--- config.mk ---
export PLATFORM = asap7
export DESIGN_NAME = zebu_clk_event_sched_flat
export DESIGN_NICKNAME = d
export VERILOG_FILES = /design/src/rtl/zebu_clk_event_sched_if.sv /design/src/rtl/zebu_clk_event_sched.sv /design/src/flat_wrapper.sv
export SDC_FILE = /design/constraint.sdc
export NUM_CORES = 1
export LEC_CHECK = 0
export BUFFER_PORTS_ARGS = -buffer_cell BUFx2_ASAP7_75t_R
export CAP_MARGIN = 20
export CORE_ASPECT_RATIO = 0.75
export CORE_MARGIN = 1
export CORE_UTILIZATION = 59
export CORNER = BC
export CTS_CLUSTER_DIAMETER = 40
export DETAILED_ROUTE_END_ITERATION = 12
export GPL_ROUTABILITY_DRIVEN = 0
export PLACE_DENSITY = 0.86
export SYNTH_ARGS = -nofsm -noshare
export SYNTH_HDL_FRONTEND = slang
export SYNTH_SLANG_ARGS = --single-unit
--- constraint.sdc ---
# times in ps, capacitances in fF
create_clock -name clk -period 490 [get_ports clk]
set_input_delay 98 -clock clk [delete_from_list [all_inputs] [get_ports clk]]
set_output_delay 98 -clock clk [all_outputs]
set_load 5 [all_outputs]
--- src/rtl/zebu_clk_event_sched_if.sv ---
// zebu_clk_event_sched_if: requester, handshake and status signals of the clock event scheduler
interface zebu_clk_event_sched_if #(
   parameter int NUM_REQ = 4,
   parameter int CNT_W   = 16
);
   localparam int ID_W = $clog2(NUM_REQ);
   logic [NUM_REQ-1:0] req_pulse;
   logic [NUM_REQ-1:0] req_mask;
   logic               stop_req;
   logic               stop_ack;
   logic               grant_vld;
   logic [ID_W-1:0]    grant_id;
   logic [NUM_REQ-1:0] pend;
   logic [CNT_W-1:0]   evt_cnt;
   logic               ovf;
   logic               timeout;
   modport master (
      output req_pulse, req_mask, stop_ack,
      input  stop_req, grant_vld, grant_id, pend, evt_cnt, ovf, timeout
   );
   modport slave (
      input  req_pulse, req_mask, stop_ack,
      output stop_req, grant_vld, grant_id, pend, evt_cnt, ovf, timeout
   );
endinterface

--- src/rtl/zebu_clk_event_sched.sv ---
// zebu_clk_event_sched: round-robin arbiter turning clock-detect pulses into a 4-phase stop_req/stop_ack handshake
// Define ZEBU_CLK_EVENT_SCHED_TIMEOUT_EN to enable the stop-ack watchdog; otherwise timeout is tied 0.
module zebu_clk_event_sched #(
   parameter int NUM_REQ = 4,
   parameter int CNT_W   = 16,
   parameter int TMO_CYC = 1024
) (
   input logic clk,
   input logic rst,
   zebu_clk_event_sched_if.slave bus
);
   localparam int ID_W = $clog2(NUM_REQ);
   typedef enum logic [1:0] {IDLE, STOP, REL} state_t;
   state_t st_q, st_d;
   logic [NUM_REQ-1:0] pend_q, pend_d, elig, clr;
   logic [ID_W-1:0] gid_q, ptr_q, sel;
   logic [CNT_W-1:0] cnt_q;
   logic ovf_q, tmo_q, found, take, tmo_hit;
   int j;

   if (NUM_REQ < 2 || NUM_REQ > 8 || TMO_CYC < 1) begin : g_bad_param
      $error("zebu_clk_event_sched: parameter out of range");
   end

   // Scan downward so the first eligible index at or after ptr_q wins.
   always_comb begin
      elig = pend_q & ~bus.req_mask;
      sel = '0;
      found = 1'b0;
      j = 0;
      for (int k = NUM_REQ - 1; k >= 0; k--) begin
         j = int'(ptr_q) + k;
         j = (j >= NUM_REQ) ? j - NUM_REQ : j;
         if (elig[j]) begin
            sel = ID_W'(j);
            found = 1'b1;
         end
      end
   end

`ifdef ZEBU_CLK_EVENT_SCHED_TIMEOUT_EN
   localparam int TW = $clog2(TMO_CYC + 1);
   logic [TW-1:0] tc_q;
   always_ff @(posedge clk)
      tc_q <= (rst || st_q != STOP) ? '0 : tc_q + 1'b1;
   assign tmo_hit = st_q == STOP && !bus.stop_ack && tc_q == TW'(TMO_CYC - 1);
`else
   assign tmo_hit = 1'b0;
`endif

   // Granting waits for stop_ack low, so an ack left high across reset is ignored.
   always_comb begin
      st_d = st_q;
      take = 1'b0;
      case (st_q)
         IDLE: begin
            take = found && !bus.stop_ack;
            st_d = take ? STOP : IDLE;
         end
         STOP:    st_d = (bus.stop_ack || tmo_hit) ? REL : STOP;
         REL:     st_d = bus.stop_ack ? REL : IDLE;
         default: st_d = IDLE;
      endcase
      clr = take ? NUM_REQ'(1) << sel : '0;
      pend_d = (pend_q & ~clr) | bus.req_pulse;
   end

   always_ff @(posedge clk) begin
      if (rst) begin
         st_q   <= IDLE;
         pend_q <= '0;
         gid_q  <= '0;
         ptr_q  <= '0;
         cnt_q  <= '0;
         ovf_q  <= 1'b0;
         tmo_q  <= 1'b0;
      end else begin
         st_q   <= st_d;
         pend_q <= pend_d;
         ovf_q  <= ovf_q | (|(bus.req_pulse & pend_q & ~clr));
         tmo_q  <= tmo_q | tmo_hit;
         if (take) begin
            gid_q <= sel;
            ptr_q <= (sel == ID_W'(NUM_REQ - 1)) ? '0 : sel + 1'b1;
            cnt_q <= (cnt_q == '1) ? cnt_q : cnt_q + 1'b1;
         end
      end
   end

   assign bus.stop_req  = st_q == STOP;
   assign bus.grant_vld = st_q == STOP;
   assign bus.grant_id  = gid_q;
   assign bus.pend      = pend_q;
   assign bus.evt_cnt   = cnt_q;
   assign bus.ovf       = ovf_q;
   assign bus.timeout   = tmo_q;
endmodule
--- src/flat_wrapper.sv ---
// flat-port wrapper written by rule: the top's interface ports become plain ports
module zebu_clk_event_sched_flat 
#(
   parameter int NUM_REQ = 4,
   parameter int CNT_W   = 16,
   parameter int TMO_CYC = 1024
)
  (clk, rst, bus_req_pulse, bus_req_mask, bus_stop_ack, bus_stop_req, bus_grant_vld, bus_grant_id, bus_pend, bus_evt_cnt, bus_ovf, bus_timeout);
  zebu_clk_event_sched_if #(.NUM_REQ(NUM_REQ), .CNT_W(CNT_W)) bus_i ();
  input logic clk;
  input logic rst;
  input wire logic [$bits(bus_i.req_pulse)-1:0] bus_req_pulse;
  input wire logic [$bits(bus_i.req_mask)-1:0] bus_req_mask;
  input wire logic [$bits(bus_i.stop_ack)-1:0] bus_stop_ack;
  output wire logic [$bits(bus_i.stop_req)-1:0] bus_stop_req;
  output wire logic [$bits(bus_i.grant_vld)-1:0] bus_grant_vld;
  output wire logic [$bits(bus_i.grant_id)-1:0] bus_grant_id;
  output wire logic [$bits(bus_i.pend)-1:0] bus_pend;
  output wire logic [$bits(bus_i.evt_cnt)-1:0] bus_evt_cnt;
  output wire logic [$bits(bus_i.ovf)-1:0] bus_ovf;
  output wire logic [$bits(bus_i.timeout)-1:0] bus_timeout;
  assign bus_i.req_pulse = bus_req_pulse;
  assign bus_i.req_mask = bus_req_mask;
  assign bus_i.stop_ack = bus_stop_ack;
  assign bus_stop_req = bus_i.stop_req;
  assign bus_grant_vld = bus_i.grant_vld;
  assign bus_grant_id = bus_i.grant_id;
  assign bus_pend = bus_i.pend;
  assign bus_evt_cnt = bus_i.evt_cnt;
  assign bus_ovf = bus_i.ovf;
  assign bus_timeout = bus_i.timeout;
  zebu_clk_event_sched #(.NUM_REQ(NUM_REQ), .CNT_W(CNT_W), .TMO_CYC(TMO_CYC)) u_core (.clk(clk), .rst(rst), .bus(bus_i));
endmodule
# After elaboration in Yosys (flattened, before gate mapping)
# Index checks and enable logic that the tools add are counted.
[classes]
addsub = 9
n_lt_le_gt_ge = 8
n_eq_ne = 4
shift = 1
mux = 31
bitwise_logic = 9
n_reduce_logical = 5
[op_table]
columns = ["operator", "n"]
rows = [
  ["32-bit by 4-bit < comparator with 1-bit output (second input constant)", 4],
  ["32-bit two-way mux", 4],
  ["32-bit by 4-bit greater-or-equal comparator with 1-bit output (second input constant)", 3],
  ["32-bit by 4-bit subtractor with 32-bit output (second input constant)", 3],
  ["16-bit by 1-bit adder with 16-bit output (second input constant)", 1],
  ["4-bit AND", 4],
  ["16-bit equality test (second input constant)", 1],
  ["1-bit two-way mux", 14],
  ["2-bit two-way mux", 7],
  ["1-bit binary-select mux with 2-bit select", 4],
  ["4-bit NOT", 2],
  ["2-bit by 2-bit adder with 3-bit output (second input constant)", 2],
  ["2-bit case mux with 3 select lines", 1],
  ["2-bit equality test (second input constant)", 2],
  ["4-bit two-way mux", 1],
  ["4-bit OR", 1],
  ["4-bit OR reduction", 1],
  ["1-bit by 2-bit << shifter with 4-bit output (first input constant)", 1],
  ["2-bit by 3-bit subtractor with 4-bit output (second input constant)", 1],
  ["2-bit by 1-bit adder with 3-bit output (second input constant)", 1],
  ["2-bit by 3-bit greater-or-equal comparator with 1-bit output (second input constant)", 1],
  ["2-bit by 1-bit adder with 2-bit output (second input constant)", 1],
  ["2-bit by 1-bit equality test with 1-bit output (second input constant)", 1],
  ["2-bit zero test", 1],
  ["other kinds (5)", 5],
]
[word_totals]
regBits = 27
output_inout_bits = 26
elab_cells = 73

# Depth between registers and ports, before layout
# Gate-level depths: netlist of run 1.
[logic_depth]
ltp_word = 17
depth_mapped = 7
depth_no_buf = 6

# Worst setup path after synthesis of run 1
# Ideal clock, no wire load.
[synth_path]
path_type = "input to register"
start = "input port bus_req_mask[1]"
end = "register u_core.cnt_q[11] (netlist: u_core.bus.evt_cnt[11])"
t_arrival_ps = 252.1
required_time_ps = 475.0
path_slack_ps = 222.9
path_stages = 7
cell_sequence = "OA22x2 AOI211x1 OA31x2 BUFx6f AND4x2 XNOR2x2 AND2x2"
[synth_between]
elab_chain_len = 12
word_cells_on_any_way = 21
[synth_rtl]
columns = ["item", "line", "source"]
rows = [
  ["start, declared", "flat_wrapper.sv:13", "input wire logic [$bits(bus_i.req_mask)-1:0] bus_req_mask;"],
  ["4-bit NOT *", "zebu_clk_event_sched.sv:27", "elig = pend_q & ~bus.req_mask;"],
  ["4-bit AND *", "zebu_clk_event_sched.sv:27", ""],
  ["1-bit binary-select mux with 2-bit select", "zebu_clk_event_sched.sv:34", "if (elig[j]) begin"],
  ["1-bit two-way mux (implied by the code) (2 in series)", "zebu_clk_event_sched.sv:34", ""],
  ["1-bit two-way mux (3 in series)", "zebu_clk_event_sched.sv:34", ""],
  ["1-bit two-way mux *", "zebu_clk_event_sched.sv:34", ""],
  ["1-bit logical AND *", "zebu_clk_event_sched.sv:57", "take = found && !bus.stop_ack;"],
  ["1-bit two-way mux *", "zebu_clk_event_sched.sv:55", "case (st_q)"],
  ["2-bit AND reduction (no line) *", "n/a", ""],
  ["end signal, assigned", "zebu_clk_event_sched.sv:85", "cnt_q <= (cnt_q == '1) ? cnt_q : cnt_q + 1'b1;"],
  ["end, declared", "zebu_clk_event_sched.sv:17", "logic [CNT_W-1:0] cnt_q;"],
]
# Every way passes the cells marked *; elsewhere a longest branch is shown, timed or not. The select of a mux whose other input is x is not followed.
# A chain may end at the register's enable or synchronous reset.

# Worst setup path after layout of run 1
[layout_path]
start = "input port bus_req_mask[0]"
end = "register u_core.cnt_q[10] (netlist: u_core.bus.evt_cnt[10])"
# The elaborated chain is that of the path after synthesis.

==> results_dict.tcl, run 1 <==
set metrics [dict create \
    outcome "complete, no violations" \
    grt_pass1_vias 1540 \
    synthesis.nets 178 \
    htreeDepth 1 \
    multi_input_area_um2 12.1 \
    avgSynthCellArea_um2 0.131 \
    areaGrowthSynthToFinish_pct 15.9 \
    fin_crit_sh_pct 50.9 \
    grtUsageTotal_pct 7.89 \
    yosys_most_used_dff "DFFHQNx1" \
    wl_m3_um 178 \
    hold_viol 0 \
    avgViaCountPerCell 6.43 \
    maxCapViolCount 0 \
    ctsResizeCount 0 \
    setup_violations 0 \
    dieArea_um2 65.6 \
    m4_wirelength_um 42 \
    min_path_type "flop to flop" \
    cts_buffers 3 \
    hpwlAfterDp_um 318 \
    tightest_slew_ps 90.9 \
    die-height_um 7.27 \
    drv_slew 0 \
    start_kind "input pin" \
    leakage_nw 15.1 \
    dr.pass1.iters 2 \
    drt-m2-wl_um 151 \
    p_int_w 0.000115 \
    ys_ff_latch 27 \
    grt_first_pass_wirelength_um 656 \
    drt-total-wl_um 389 \
    clk_path_buf_depth 2 \
    netlist_area_um2 21.8 \
    wl_per_cell_um 1.63 \
    worstPathArrival_ps 279 \
    final.setup.worst_slack_ps 241 \
    clock_latency_ps 38 \
    die_x_um 9.03 \
    ant_nets 0 \
    cts_tree "built" \
    final_nets 213 \
    maxSlewHeadroom_pct 71.6 \
    period_minus_slack_ps 249 \
    fp.coreArea_um2 35.7 \
    power.clock.fraction_pct 21.5 \
    ios 37 \
    power_switching_w 0.0000502 \
    seqCellArea_um2 7.87 \
    cts_setup_buffers 0 \
    vdd_ir_drop_max_mv 2.08 \
    switching_share_pct 30.3 \
    dr.max_layer_used "M5" \
    start_util_pct 61.1 \
    tns_ps 0 \
    combPwrFrac_pct 23.6 \
    p_per_area_mw_per_mm2 6540 \
    synth_cells 167 \
    root_buffer "BUFx2" \
    portBuffers 35 \
    drt-initial-drc-count 27 \
    ys_async_sr_fraction_pct 0 \
    fmax_ghz 4.01 \
    route.vias.total 1536 \
    clock_skew_ps 3.23 \
    synth_warnings 1 \
    drive_above_1_share_pct 45.3 \
    critical_path_class "input pin to flop" \
    antenna_cells 0 \
    end_kind "flop" \
    min_from "u_core.bus.grant_id[1]" \
    r2r_start "u_core.bus.evt_cnt[1]" \
    rows 19 \
    drc 0 \
    cts-hold-fix-buffers 0 \
    rsz0062_at_grt "false" \
    n_fill_cell 188 \
    cp_max_fo 12 \
    grt_overflow_total 0 \
    grt_max_degree 19 \
    path_clk_slew_ps 32 \
    seq_power_share_pct 54.9 \
    worstPathRequired_ps 519 \
    cp-startpoint "bus_req_mask[0]" \
    yosysUniqueCellTypes 40 \
    cts_sinks 27 \
    post-place-ws_ps 195 \
    yosysSeqAreaShare_pct 36.0 \
]
==> cell type report <==
type / instances / area share (%)
tap: 38 / 4.38
clock buffer: 4 / 1.15
timing repair buffer: 35 / 10.1
inverter: 31 / 5.36
multi-input combinational: 103 / 47.8
sequential: 27 / 31.1
tie: 1 / 0.173
==> synthesized netlist by cell type, types with 2 or more instances <==
| cell | n | share of area, % |
|---|---|---|
| AND2x2 | 12 | 4.8 |
| AND3x1 | 7 | 2.8 |
| AND3x2 | 2 | 0.93 |
| AND4x2 | 3 | 1.6 |
| AO21x1 | 6 | 2.4 |
| AO221x1 | 3 | 2.0 |
| AO22x1 | 2 | 1.2 |
| AOI211x1 | 2 | 1.6 |
| AOI21x1 | 4 | 2.1 |
| BUFx2 | 3 | 1.0 |
| DFFHQNx1 | 27 | 36 |
| INVx1 | 31 | 6.2 |
| NAND2x1 | 5 | 2.0 |
| NOR2x1 | 7 | 2.8 |
| NOR3x1 | 3 | 2.2 |
| OA211x2 | 3 | 1.6 |
| OA21x2 | 7 | 3.3 |
| OA22x2 | 2 | 1.3 |
| OAI21x1 | 2 | 1.1 |
| OR2x2 | 5 | 2.0 |
| OR3x2 | 3 | 1.4 |
| OR5x1 | 2 | 1.1 |
| XNOR2x1 | 3 | 2.4 |
| XNOR2x2 | 7 | 5.1 |
==> cell families (layout without fill, tap and decap cells) <==
group                  Yosys count  count (layout)  share of synthesized area, %
AND/OR/NAND/NOR                 56              56                          26.2
flip-flops                      27              27                          36.0
buffers and inverters           36              70                          8.41
other                            1               1                         0.200
XOR/XNOR                        11              11                          8.28
AO/OA/AOI/OAI                   36              36                          20.8
==> layer usage <==
layer | GRT usage [%] | vias up
M1 | - | 619
M2 | 17.1 | 798
M7 | 0 | -
M3 | 15.8 | 95
M4 | 3.55 | 24
M5 | 2.15 | 0
M6 | 0 | 0
==> cells in the final DEF, fill, tap and decap left out, drive strengths merged, types with 3 or more instances in the layout <==
cell     n
AND3     9
OA211    3
AND4     3
INV     31
NOR3     3
AO221    3
OR3      5
NOR2     7
AND2    13
DFFHQN  27
OR2      6
BUF     39
OA21     7
NAND2    5
XNOR2   10
AOI21    4
AO21     6
==> metrics by stage <==
stage          hold WS [ps]  total power [W]  instance area, um^2  instances  utilization [%]
4_1_cts                43.0         0.000166                 25.3        239             70.8
3_5_place_dp           41.4         0.000133                 25.0        235             70.0
6_report               42.4         0.000165                 25.3        239             70.8
5_1_grt                44.4         0.000170                 25.3        239             70.8
2_1_floorplan          38.8         0.000126                 21.8        167                -
3_3_place_gp           40.9         0.000132                 25.0        235             70.0
==> final timing paths <==
check	end	depth (start not counted)	slack [ps]
max reg2reg	u_core.bus.evt_cnt[14]	6	252
min reg2reg	u_core.bus.grant_id[1]	1	42
min	u_core.bus.grant_id[1]	1	42
max	u_core.bus.evt_cnt[10]	7	241
==> registers in the layout, indices dropped and copies added (netlist names) <==
signal	flops
u_core.bus.ovf	1
u_core.ptr_q	2
u_core.st_q	2
u_core.bus.evt_cnt	16
u_core.bus.grant_id	2
u_core.bus.pend	4
==> power by group through the flow <==
| stage | clock (W) | sequential [W] | combinational, W |
|---|---|---|---|
| floorplan | 0 | 0.0000935 | 0.0000323 |
| global placement | 0 | 0.0000939 | 0.0000383 |
| detailed placement | 0 | 0.0000940 | 0.0000389 |
| CTS | 0.0000361 | 0.0000908 | 0.0000391 |
| global route | 0.0000381 | 0.0000911 | 0.0000405 |
| finish | 0.0000356 | 0.0000908 | 0.0000390 |
==> worst max-delay path: stages <==
cell and delay, ps:
BUFx2 14, OA22x2 22, AOI211x1 29, OA31x2 45, AND5x1 33, XNOR2x2 22
AND2x2 14
Power figures use the tool's default switching activity.
==> run 2, diff against run 1 <==
--- a/config.mk
+++ b/config.mk
@@ -9,12 +9,12 @@
 export CAP_MARGIN = 20
 export CORE_ASPECT_RATIO = 0.75
 export CORE_MARGIN = 1
-export CORE_UTILIZATION = 59
+export CORE_UTILIZATION = 49
 export CORNER = BC
 export CTS_CLUSTER_DIAMETER = 40
 export DETAILED_ROUTE_END_ITERATION = 12
 export GPL_ROUTABILITY_DRIVEN = 0
-export PLACE_DENSITY = 0.86
+export PLACE_DENSITY = 0.77
 export SYNTH_ARGS = -nofsm -noshare
 export SYNTH_HDL_FRONTEND = slang
 export SYNTH_SLANG_ARGS = --single-unit
==> constraint.sdc (replaced) <==
# times in ps, capacitances in fF
create_clock -name clk -period 210 [get_ports clk]
set_input_delay 42 -clock clk [delete_from_list [all_inputs] [get_ports clk]]
set_output_delay 42 -clock clk [all_outputs]
set_load 5 [all_outputs]
==> run 2 against run 1 <==
Non-clock buffer count up 27; largest cell class unchanged; utilization decreased by 5.8 points; die area rose by 15%; routed wire length up 4.6%; sequential share of layout area fell by 3.2 points; critical endpoint is now u_core.bus.evt_cnt[3]; clock skew increased by 0.53 ps; register-to-register slack lost 250 ps.
==> results_dict.tcl, run 2 (same netlist as run 1, synthesis figures left out) <==
set metrics [dict create \
    combPwrFrac_pct 26.4 \
    tightest_slew_ps 90.5 \
    start_kind "flop" \
    route.vias.total 1659 \
    cts_tree "built" \
    final_cell_mix "BUFx2, INVx1, DFFHQNx1" \
    worstPathArrival_ps 237 \
    drc 0 \
    die_x_um 9.71 \
    dpl_cell_area_um2 27.2 \
    rows 21 \
    totalPowerFinal_w 0.000399 \
    critical_path_class "flop to flop" \
    cts-hold-fix-buffers 0 \
    cp_max_fo 6 \
    areaGrowthSynthToFinish_pct 29.4 \
    dr.pass1.iters 2 \
    final_common_cell "BUFx2" \
    largest_register_ffs 16 \
    cp-startpoint "u_core.bus.evt_cnt[9]" \
    dieArea_um2 75.6 \
    power.clock.fraction_pct 21.2 \
    clk_path_buf_depth 2 \
    grt_max_degree 19 \
    r2r_start "u_core.bus.evt_cnt[9]" \
    m4_wirelength_um 29 \
    grt_pass1_vias 1643 \
    antenna_cells 0 \
    power_switching_w 0.000120 \
    min_path_type "input pin to flop" \
    n_fill_cell 239 \
    outcome "complete, no violations" \
    leakage_nw 18.8 \
    min_from "bus_req_pulse[2]" \
    period_minus_slack_ps 207 \
    ant_nets 0 \
    p_per_area_mw_per_mm2 14100 \
    grt_overflow_total 0 \
    hpwlAfterDp_um 324 \
    seqCellArea_um2 7.87 \
    clock_skew_ps 3.77 \
    grt_first_pass_wirelength_um 687 \
    fmax_ghz 4.84 \
    rsz0062_at_grt "true" \
    vdd_ir_drop_max_mv 4.81 \
    switching_share_pct 30.2 \
    drt-m2-wl_um 163 \
    root_buffer "BUFx2" \
    drive_above_1_share_pct 53.3 \
    maxSlewHeadroom_pct 71.7 \
    fin_util_pct 65.0 \
    multi_input_area_um2 12.5 \
    cts_buffers 3 \
    wl_m3_um 197 \
    clock_latency_ps 39 \
    fp.coreArea_um2 43.5 \
    end_kind "flop" \
    htreeDepth 1 \
    cts_sinks 27 \
    hold_viol 0 \
    seq_power_share_pct 52.4 \
    final_nets 241 \
    p_int_w 0.000278 \
    portBuffers 35 \
    placed_cells_incl_taps 262 \
    fin_crit_sh_pct 98.5 \
    drt-initial-drc-count 57 \
    die-height_um 7.78 \
    design_area_um2 28.3 \
    fin_cells 271 \
    drv_slew 0 \
    avgViaCountPerCell 6.12 \
    maxCapViolCount 0 \
    ios 37 \
    setup_violations 0 \
    worstPathRequired_ps 240 \
    path_clk_slew_ps 34 \
    fin_hold_ws_ps 14.2 \
    drt-total-wl_um 407 \
    wl_per_cell_um 1.50 \
    grtUsageTotal_pct 6.91 \
    start_util_pct 50.2 \
]
run 2: cell count changes in the layout (fill, tap and decap cells not counted), sizes merged:
| cell | change |
|---|---|
| BUF | +27 |
| OA31 | +1 |
run 2: worst paths after layout:
check             depth (start not counted)  slack, ps                     end
setup reg to reg                          6          3   u_core.bus.evt_cnt[3]
hold / removal                            3         14      u_core.bus.pend[2]
setup / recovery                          6          3   u_core.bus.evt_cnt[3]
hold reg to reg                           1         42  u_core.bus.grant_id[1]
run 2: stage by stage:
stage / setup TNS [ps] / worst slack (ps)
6_report: 0 / 3.19
5_1_grt: -7.21 / -2.72
4_1_cts: 0 / 0.168
3_3_place_gp: -36.1 / -9.41
3_5_place_dp: -64.1 / -13.0
2_1_floorplan: -75.1 / -13.4
run 2: area by class of cell:
type	count	area share [%]
clock buffer	4	1.03
tap	42	4.33
tie	1	0.155
inverter	31	4.85
multi-input combinational	104	44.2
timing repair buffer	62	17.6
sequential	27	27.9
run 2: power groups by stage:
stage	sequential, W	combinational (W)	clock (W)
4_1_cts	0.000209	0.000105	0.0000857
2_1_floorplan	0.000218	0.0000754	0
6_report	0.000209	0.000105	0.0000845
5_1_grt	0.000209	0.000109	0.0000905
3_3_place_gp	0.000216	0.000101	0
3_5_place_dp	0.000216	0.000102	0
run 2: critical path, cell delays in order (launching register included):
cell and delay, ps:
DFFHQNx1 43, OR3x4 35, OR5x1 36, OA31x2 28
AND3x2 20, XNOR2x2 21, AND2x4 13
run 2: timing repair:
item	in CTS	in global routing
gates cloned	1	0
setup buffers	3	1
resized for setup	1	2
pin swaps	4	6
setup endpoints to repair	8	13
run 2: per-layer routing:
layer / up-vias / GRT usage [%] / share of wire, %
M3: 90 / 14.2 / 48
M4: 27 / 2.52 / 7.1
M1: 677 / - / -
M6: 0 / 0 / 0
M2: 865 / 15.0 / 40
M7: - / 0 / 0
M5: 0 / 1.88 / 3.9
==> run 3, diff against run 2 <==
--- a/config.mk
+++ b/config.mk
@@ -9,12 +9,12 @@
 export CAP_MARGIN = 20
 export CORE_ASPECT_RATIO = 0.75
 export CORE_MARGIN = 1
-export CORE_UTILIZATION = 49
+export CORE_UTILIZATION = 45
 export CORNER = BC
 export CTS_CLUSTER_DIAMETER = 40
 export DETAILED_ROUTE_END_ITERATION = 12
 export GPL_ROUTABILITY_DRIVEN = 0
-export PLACE_DENSITY = 0.77
+export PLACE_DENSITY = 0.72
 export SYNTH_ARGS = -nofsm -noshare
 export SYNTH_HDL_FRONTEND = slang
 export SYNTH_SLANG_ARGS = --single-unit
==> constraint.sdc (replaced) <==
# times in ps, capacitances in fF
create_clock -name clk -period 210 [get_ports clk]
set_input_delay 31.5 -clock clk [delete_from_list [all_inputs] [get_ports clk]]
set_output_delay 31.5 -clock clk [all_outputs]
set_load 5 [all_outputs]
==> run 3 against run 2 <==
Critical path depth up 2; register-to-register slack worse by 2 ps; non-clock buffer count up 1; sequential power about the same; design area up 1.2%; combinational power about the same; clock power up 73%; utilization down 4.7 points; setup slack worse by 2.1 ps; flip-flop and latch count unchanged; critical path type unchanged; critical endpoint is now u_core.bus.evt_cnt[6].
==> results_dict.tcl, run 3 (same netlist as run 1, synthesis figures left out) <==
set metrics [dict create \
    fmax_ghz 4.79 \
    p_per_area_mw_per_mm2 16000 \
    start_util_pct 46.0 \
    wl_per_cell_um 1.45 \
    p_int_w 0.000334 \
    critPathTopFamily "simple AND/OR/NAND/NOR gates" \
    whs_endpoint "u_core.bus.pend[0]" \
    min_from "bus_req_pulse[0]" \
    critical_path_class "flop to flop" \
    hold_depth 3 \
    dr.pass1.iters 3 \
    min_path_type "input pin to flop" \
    maxSlewHeadroom_pct 71.7 \
    combPwrFrac_pct 22.3 \
    antenna_cells 0 \
    switching_share_pct 27.0 \
    cp_num_buf_inv 2 \
    ant_nets 0 \
    cpPeakStageDelay_ps 43 \
    clk_path_buf_depth 2 \
    grt_overflow_total 0 \
    cts_buffers 3 \
    drc 0 \
    avgViaCountPerCell 6.14 \
    reg2reg_to "u_core.bus.evt_cnt[6]" \
    start_kind "flop" \
    end_kind "flop" \
    tightest_slew_ps 90.7 \
    grtUsageTotal_pct 6.39 \
    reg2regPathDepth 8 \
    cts_tree "built" \
    cts_sinks 27 \
    final_nets 242 \
    rows 22 \
    drt-total-wl_um 398 \
    dieArea_um2 80.7 \
    fp.coreArea_um2 47.5 \
    n_fill_cell 264 \
    timing.critical_path.slowest_stage_cell "DFFHQNx1" \
    die-height_um 8.03 \
    final_cell_mix "BUFx2, INVx1, BUFx3" \
    cp_common_cell "BUFx3" \
    areaGrowthSynthToFinish_pct 31.0 \
    grt_first_pass_wirelength_um 672 \
    design_area_um2 28.6 \
    clock_skew_ps 3.51 \
    leakage_nw 19.5 \
    grt_max_degree 19 \
    r2r_start "u_core.bus.evt_cnt[8]" \
    power.clock.fraction_pct 32.0 \
    worstPathRequired_ps 248 \
    grt_pass1_vias 1508 \
    period_minus_slack_ps 209 \
    rsz0062_at_grt "true" \
    die_x_um 10.0 \
    path_clk_slew_ps 35 \
    setup_violations 0 \
    worstPathArrival_ps 247 \
    drv_slew 0 \
    route.vias.total 1682 \
    largest_register_ffs 16 \
    cp_cell_sequence "OR3x4 -> OR5x1 -> BUFx3 -> OA31x2 -> BUFx3 -> NAND2x2 -> AND2x2 -> NOR3x1" \
    cp_max_fo 6 \
    totalPowerFinal_w 0.000457 \
    outcome "complete, no violations" \
    reg2reg_slack_ps 1 \
    drt-initial-drc-count 14 \
    portBuffers 35 \
    fin_crit_sh_pct 99.5 \
    vdd_ir_drop_max_mv 6.87 \
    final_common_cell "BUFx2" \
    dpl_cell_area_um2 27.1 \
    seq_power_share_pct 45.8 \
    root_buffer "BUFx2" \
    htreeDepth 1 \
    ios 37 \
    maxCapViolCount 0 \
    hpwlAfterDp_um 315 \
    fin_hold_ws_ps 3.57 \
    power_switching_w 0.000124 \
    clock_latency_ps 39 \
    drive_above_1_share_pct 53.5 \
    hold_viol 0 \
]
-- run 3: changes by cell type in the layout (fill, tap and decap cells not counted) --
cell / previous run / this run
AND3x2: 2 / 3
BUFx6f: 1 / 0
BUFx3: 26 / 28
BUFx24: 0 / 1
AND3x4: 1 / 0
BUFx2: 39 / 38
-- run 3: final cells by class --
type | count | area (um^2) | share of cell area, %
inverter | 31 | 1.37 | 4.79
tap | 44 | 1.28 | 4.49
multi-input combinational | 104 | 12.4 | 43.3
tie | 1 | 0.0437 | 0.153
timing repair buffer | 63 | 5.00 | 17.5
clock buffer | 4 | 0.656 | 2.29
sequential | 27 | 7.87 | 27.5
-- run 3: power groups by stage --
stage	logic (W)	registers [W]	clock network (W)
after floorplan	0.0000754	0.000218	0
after global placement	0.0000992	0.000216	0
after detailed placement	0.0000993	0.000216	0
final	0.000102	0.000209	0.000146
after CTS	0.000102	0.000209	0.000148
after global routing	0.000106	0.000210	0.000154
-- run 3: worst min-delay path: stages --
cell,delay [ps]
BUFx2,12
INVx1,6
AOI21x1,7
-- run 3: worst max path at each step --
stage	startpoint	to	slack (ps)	depth (start not counted)
after floorplan	u_core.bus.evt_cnt[1]	u_core.bus.evt_cnt[3]	-13	7
after global placement	u_core.bus.evt_cnt[6]	u_core.bus.evt_cnt[10]	-6	6
after detailed placement	u_core.bus.evt_cnt[8]	u_core.bus.evt_cnt[10]	-7	6
after CTS	u_core.bus.evt_cnt[4]	u_core.bus.evt_cnt[13]	3	6
after global routing	u_core.bus.evt_cnt[8]	u_core.bus.evt_cnt[6]	-3	8
final	u_core.bus.evt_cnt[8]	u_core.bus.evt_cnt[6]	1	8
-- run 3: stage by stage --
step / utilization, % / std cells / setup WS, ps / TNS [ps]
floorplan: - / 167 / -13.4 / -75.1
global placement: 57.2 / 263 / -6.28 / -13.8
detailed placement: 57.2 / 263 / -7.39 / -21.9
CTS: 59.7 / 272 / 3.24 / 0
global route: 60.3 / 274 / -2.82 / -7.73
finish: 60.3 / 274 / 1.06 / 0
-- run 3: routing by layer --
layer / GRT usage, % / vias to the layer above / wire length (um)
M1: - / 680 / -
M2: 16.4 / 872 / 175
M3: 9.95 / 104 / 159
M4: 3.00 / 26 / 42
M5: 2.40 / 0 / 21
M6: 0 / 0 / 0
M7: 0 / - / 0
-- run 3: repair_timing --
item / 4_1_cts / 5_1_grt
pin swaps: 2 / 3
hold buffers: 0 / 0
gates cloned: 1 / 0
setup endpoints to repair: 7 / 10
resized for setup: 0 / 2
setup buffers: 4 / 2
